==> src/rtl/decoder_rx_framer.sv <==
// Serial receive framer: start bit, 7 data bits LSB-first, optional even parity, stop bit.
// Completed words are offered on a valid/ready interface that feeds the decoder io_in bus.
module decoder_rx_framer #(
    parameter int CLKS_PER_BIT = 16,
    parameter int PARITY_EN    = 1
) (
    input  logic       wb_clk_i,
    input  logic       wb_rst_i,
    input  logic       rx_i,
    output logic [6:0] word_o,
    output logic       valid_o,
    input  logic       ready_i,
    output logic       busy_o,
    output logic       parity_err_o,
    output logic       frame_err_o,
    output logic       overrun_o
);

    localparam int CW = $clog2(CLKS_PER_BIT);
    localparam logic [CW-1:0] HALF_LAST = CW'(CLKS_PER_BIT / 2 - 1);
    localparam logic [CW-1:0] BIT_LAST  = CW'(CLKS_PER_BIT - 1);

    typedef enum logic [2:0] {
        S_IDLE,
        S_START,
        S_DATA,
        S_PARITY,
        S_STOP,
        S_BREAK
    } state_t;

    state_t        state_q, state_d;
    logic [1:0]    sync_q, sync_d;
    logic [CW-1:0] cnt_q, cnt_d;
    logic [2:0]    bit_q, bit_d;
    logic [6:0]    shift_q, shift_d;
    logic          par_q, par_d;
    logic [6:0]    word_q, word_d;
    logic          valid_q, valid_d;
    logic          perr_q, perr_d;
    logic          ferr_q, ferr_d;
    logic          ovr_q, ovr_d;
    logic          deliver;
    logic          rxs;

    assign rxs = sync_q[1];

    always_ff @(posedge wb_clk_i) begin
        if (wb_rst_i) begin
            state_q <= S_IDLE;
            sync_q  <= 2'b11;
            cnt_q   <= '0;
            bit_q   <= '0;
            shift_q <= '0;
            par_q   <= 1'b0;
            word_q  <= '0;
            valid_q <= 1'b0;
            perr_q  <= 1'b0;
            ferr_q  <= 1'b0;
            ovr_q   <= 1'b0;
        end else begin
            state_q <= state_d;
            sync_q  <= sync_d;
            cnt_q   <= cnt_d;
            bit_q   <= bit_d;
            shift_q <= shift_d;
            par_q   <= par_d;
            word_q  <= word_d;
            valid_q <= valid_d;
            perr_q  <= perr_d;
            ferr_q  <= ferr_d;
            ovr_q   <= ovr_d;
        end
    end

    always_comb begin
        state_d = state_q;
        sync_d  = {sync_q[0], rx_i};
        cnt_d   = cnt_q + 1'b1;
        bit_d   = bit_q;
        shift_d = shift_q;
        par_d   = par_q;
        word_d  = word_q;
        valid_d = valid_q;
        perr_d  = 1'b0;
        ferr_d  = 1'b0;
        ovr_d   = 1'b0;
        deliver = 1'b0;

        case (state_q)
            S_IDLE: begin
                if (!rxs) begin
                    state_d = S_START;
                    cnt_d   = '0;
                end
            end
            S_START: begin
                // Mid-point of the start bit: a high line here was only a glitch.
                if (cnt_q == HALF_LAST) begin
                    cnt_d = '0;
                    if (rxs) begin
                        state_d = S_IDLE;
                    end else begin
                        state_d = S_DATA;
                        bit_d   = '0;
                        par_d   = 1'b0;
                    end
                end
            end
            S_DATA: begin
                if (cnt_q == BIT_LAST) begin
                    cnt_d   = '0;
                    shift_d = {rxs, shift_q[6:1]};
                    par_d   = par_q ^ rxs;
                    bit_d   = bit_q + 3'd1;
                    if (bit_q == 3'd6) begin
                        state_d = (PARITY_EN != 0) ? S_PARITY : S_STOP;
                    end
                end
            end
            S_PARITY: begin
                if (cnt_q == BIT_LAST) begin
                    cnt_d   = '0;
                    par_d   = par_q ^ rxs;
                    state_d = S_STOP;
                end
            end
            S_STOP: begin
                if (cnt_q == BIT_LAST) begin
                    cnt_d = '0;
                    if (!rxs) begin
                        ferr_d  = 1'b1;
                        state_d = S_BREAK;
                    end else begin
                        state_d = S_IDLE;
                        if ((PARITY_EN != 0) && par_q) begin
                            perr_d = 1'b1;
                        end else begin
                            deliver = 1'b1;
                        end
                    end
                end
            end
            S_BREAK: begin
                if (rxs) begin
                    state_d = S_IDLE;
                end
            end
            default: state_d = S_IDLE;
        endcase

        if (valid_q && ready_i) begin
            valid_d = 1'b0;
        end
        // A word completing while the previous one is still held (and not being taken) is dropped.
        if (deliver) begin
            if (!valid_q || ready_i) begin
                word_d  = shift_q;
                valid_d = 1'b1;
            end else begin
                ovr_d = 1'b1;
            end
        end
    end

    assign word_o       = word_q;
    assign valid_o      = valid_q;
    assign busy_o       = (state_q != S_IDLE);
    assign parity_err_o = perr_q;
    assign frame_err_o  = ferr_q;
    assign overrun_o    = ovr_q;

endmodule

==> config.mk <==
export PLATFORM = ihp-sg13g2
export DESIGN_NAME = decoder_rx_framer
export DESIGN_NICKNAME = d
export VERILOG_FILES = /design/src/rtl/decoder_rx_framer.sv
export SDC_FILE = /design/constraint.sdc
export NUM_CORES = 1
export LEC_CHECK = 0
export ABC_AREA = 1
export BUFFER_PORTS_ARGS = -buffer_cell sg13g2_buf_2
export CORE_MARGIN = 17
export CORE_UTILIZATION = 35
export CTS_CLUSTER_SIZE = 5
export DETAILED_ROUTE_END_ITERATION = 8
export PLACE_DENSITY_LB_ADDON = 0.25
export SYNTH_ARGS = -nofsm -noshare
export SYNTH_HDL_FRONTEND = slang
export SYNTH_SLANG_ARGS = --single-unit
==> constraint.sdc <==
create_clock -name wb_clk_i -period 1.99 [get_ports wb_clk_i]
set_input_delay 0.199 -clock wb_clk_i [delete_from_list [all_inputs] [get_ports wb_clk_i]]
set_output_delay 0.199 -clock wb_clk_i [all_outputs]
set_load 0.05 [all_outputs]
==> results.cfg <==
[synthesis]
yosysTopAreaCell = sg13g2_dfrbpq_1
synth_seq_area_share_pct = 55.65
yosys-top-cells-area = sg13g2_dfrbpq_1 56%, sg13g2_nor2_1 8.2%, sg13g2_nand2_1 6.6%, sg13g2_o21ai_1 5.7%, sg13g2_a21oi_1 4.0%
post_synth_inst_count = 177
number_of_flip_flops_and_latches_in_the_synthesized_netlist = 31
synthFlopType = sg13g2_dfrbpq_1
synthesis.area_per_instance_um2 = 15.42
yosys_warnings = 1
mappedNetlistArea_um2 = 2729
yosys.area.top_type_share_pct = 55.65
yosysUniqueCellTypes = 20

[power_and_ir_drop]
irDropWorstVdd_mv = 3.209
total_leakage_power_uw = 0.2642
power.density_cell_area_nw_per_um2 = 497.4
totalPowerFinal_uw = 1597

[layout]
layout-drive-gt1-share_pct = 13.25
finish.utilization_pct = 43.94
most-common-layout-cells = 31 x sg13g2_nor2_1, 31 x sg13g2_dfrbpq_1, 31 x sg13g2_tiehi
finish.net_count = 239
stdcell_area_um2 = 3210
diodes = 0
areaGrowthSynthToFinish_pct = 17.62

[critical_path]
critPathArrivalTime_ps = 1450
worst_setup_path_start_kind = register
timing.critical_path.cells = inv_1 -> nor3_2 -> nand4_1 -> buf_1 -> nor2b_1 -> nor2_1
critical_path.slowest_cell = sg13g2_nand4_1
worst_r2r_startpoint = state_q[2]
worst_ep_required_time_ps = 2090
critical_path.max_stage_delay_ps = 370
critical_path_class = register to register
setup.worst_path.end_class = register
critical_path.max_fanout = 8
cp-startpoint = state_q[2]

[die]
die_area_um2 = 14960
die_w_um = 122.3
die_height_um = 122.3
core_um2 = 7305
initial_utilization_pct = 37.36
floorplan.rows = 22
i_o_pin_count = 16
tapcell.inserted = 0

[drt]
ant_nets = 0
vias = 1199
drtPass1Iterations = 3
drt-wirelength-per-cell_um = 17.18
route.final.wire_length_um = 4019
routed_via_density = 5.124
drt_first_iter_violations = 66
route.detailed.drc = 0

[worst_hold_path]
min_from = rx_i
timing.hold.worst.class = input pin to register

[global_routing]
grt_pass1_vias = 1177
grt_first_pass_wirelength_um = 6588
antenna_found_initial = 0
overall_routing_resource_usage_pct = 4.210
largest_net_degree_at_the_start_of_global_routing = 9
grt_remaining_overflow = 0

[cts]
cts-htree-levels = 3
worstSkewPairLatency_ps = 220
post_cts_sizing = 0
clockBufferDepth = 2
ctsHoldBuffers = 0
cts_inserted_buffers = 9
worst_setup_hold_path_clk_slew_ps = 40
cts.root.buffer_cell = sg13g2_buf_4
cts_tree = built
tritoncts_num_sinks = 31
cts_setup_buffers = 0

[sta]
timing.slew.headroom_pct = 85.08
setup-tns-final_ps = 0
report.final.slew_viol_count = 0
worst-slew-pin-transition_ps = 374.1
post-route-period-util_pct = 67.90
finalHoldViolations = 0
grt_setup_unrepaired = false
timing.clock.skew_ps = 6.250
number_of_max_fanout_violations_in_the_final_report = 0
setup_violators_final = 0
fmax_mhz = 740.1
layout_min_cycle_time_ps = 1351

[run]
max-cap-violations = 0

[outcome]
outcome = complete, no violations

[placed_design]
dp_hpwl_um = 2978
port_buffers = 15
placed_area_um2 = 3074
gpl.final_weighted_congestion = 0.4521
through the flow:
step           setup WS [ps]  cells  hold WS [ps]
3_3_place_gp           662.0    224         265.9
4_1_cts                616.3    234         117.4
6_report               638.8    234         128.9
5_1_grt                468.5    234         111.6
3_5_place_dp           637.0    224         265.5
2_1_floorplan          899.8    207         251.7
critical path, delay by kind of cell (launching register included):
family / cells / cell delay [ps]
buffers and inverters: 2 / 310
flip-flops: 1 / 250
AND/OR/NAND/NOR: 4 / 680
kinds of logic (layout without fill, tap and decap cells):
family	count (synthesis)	count (layout)	share of synthesized area, %
simple gates	94	94	28.59
other cells	1	31	0.2660
flops	31	31	55.65
buf+inv	21	48	5.452
compound gates	30	30	10.04
per-layer routing:
layer	up-vias	wire (um)	global-route usage [%]	part of all wire, %
Metal1	683	-	-	-
Metal2	510	2147	10.30	53
Metal3	6	1845	6.915	46
Metal4	0	26	0	0.65
Metal5	-	0	0	0
synth_stat cells, drive strengths merged, types with 3 or more instances:
cell type,count
nand2,27
dfrbpq,31
nor2,31
a21oi,12
buf,4
nand2b,3
inv,17
nor3,9
o21ai,17
nand3,11
nor2b,11
power by group:
part	total [uW]	switching, uW	internal (uW)
logic	352	227	125
registers	933	28.3	904
clock network	312	145	166
state kept, by name (all words and copies together) (netlist names):
register,cells
cnt_q,4
shift_q,7
state_q,3
sync_q,2
parity_err_o,1
bit_q,3
valid_o,1
frame_err_o,1
word_o,7
par_q,1
overrun_o,1
final timing paths:
kind,cells after the start,end,slack [ps]
hold reg to reg,1,sync_q[1],280
hold / removal,2,sync_q[0],130
setup / recovery,6,word_o[6],640
setup reg to reg,6,word_o[6],640
area by class of cell:
type / instances / area [um2]
Fill cell: 462 / 4095
Inverter: 17 / 96.16
Clock buffer: 9 / 130.6
Tie cell: 31 / 225.0
Multi-Input combinational cell: 124 / 1054
Timing Repair Buffer: 21 / 179.6
Sequential cell: 31 / 1519
Clock inverter: 1 / 5.443
Note: power is estimated with default switching activity, not from simulation.
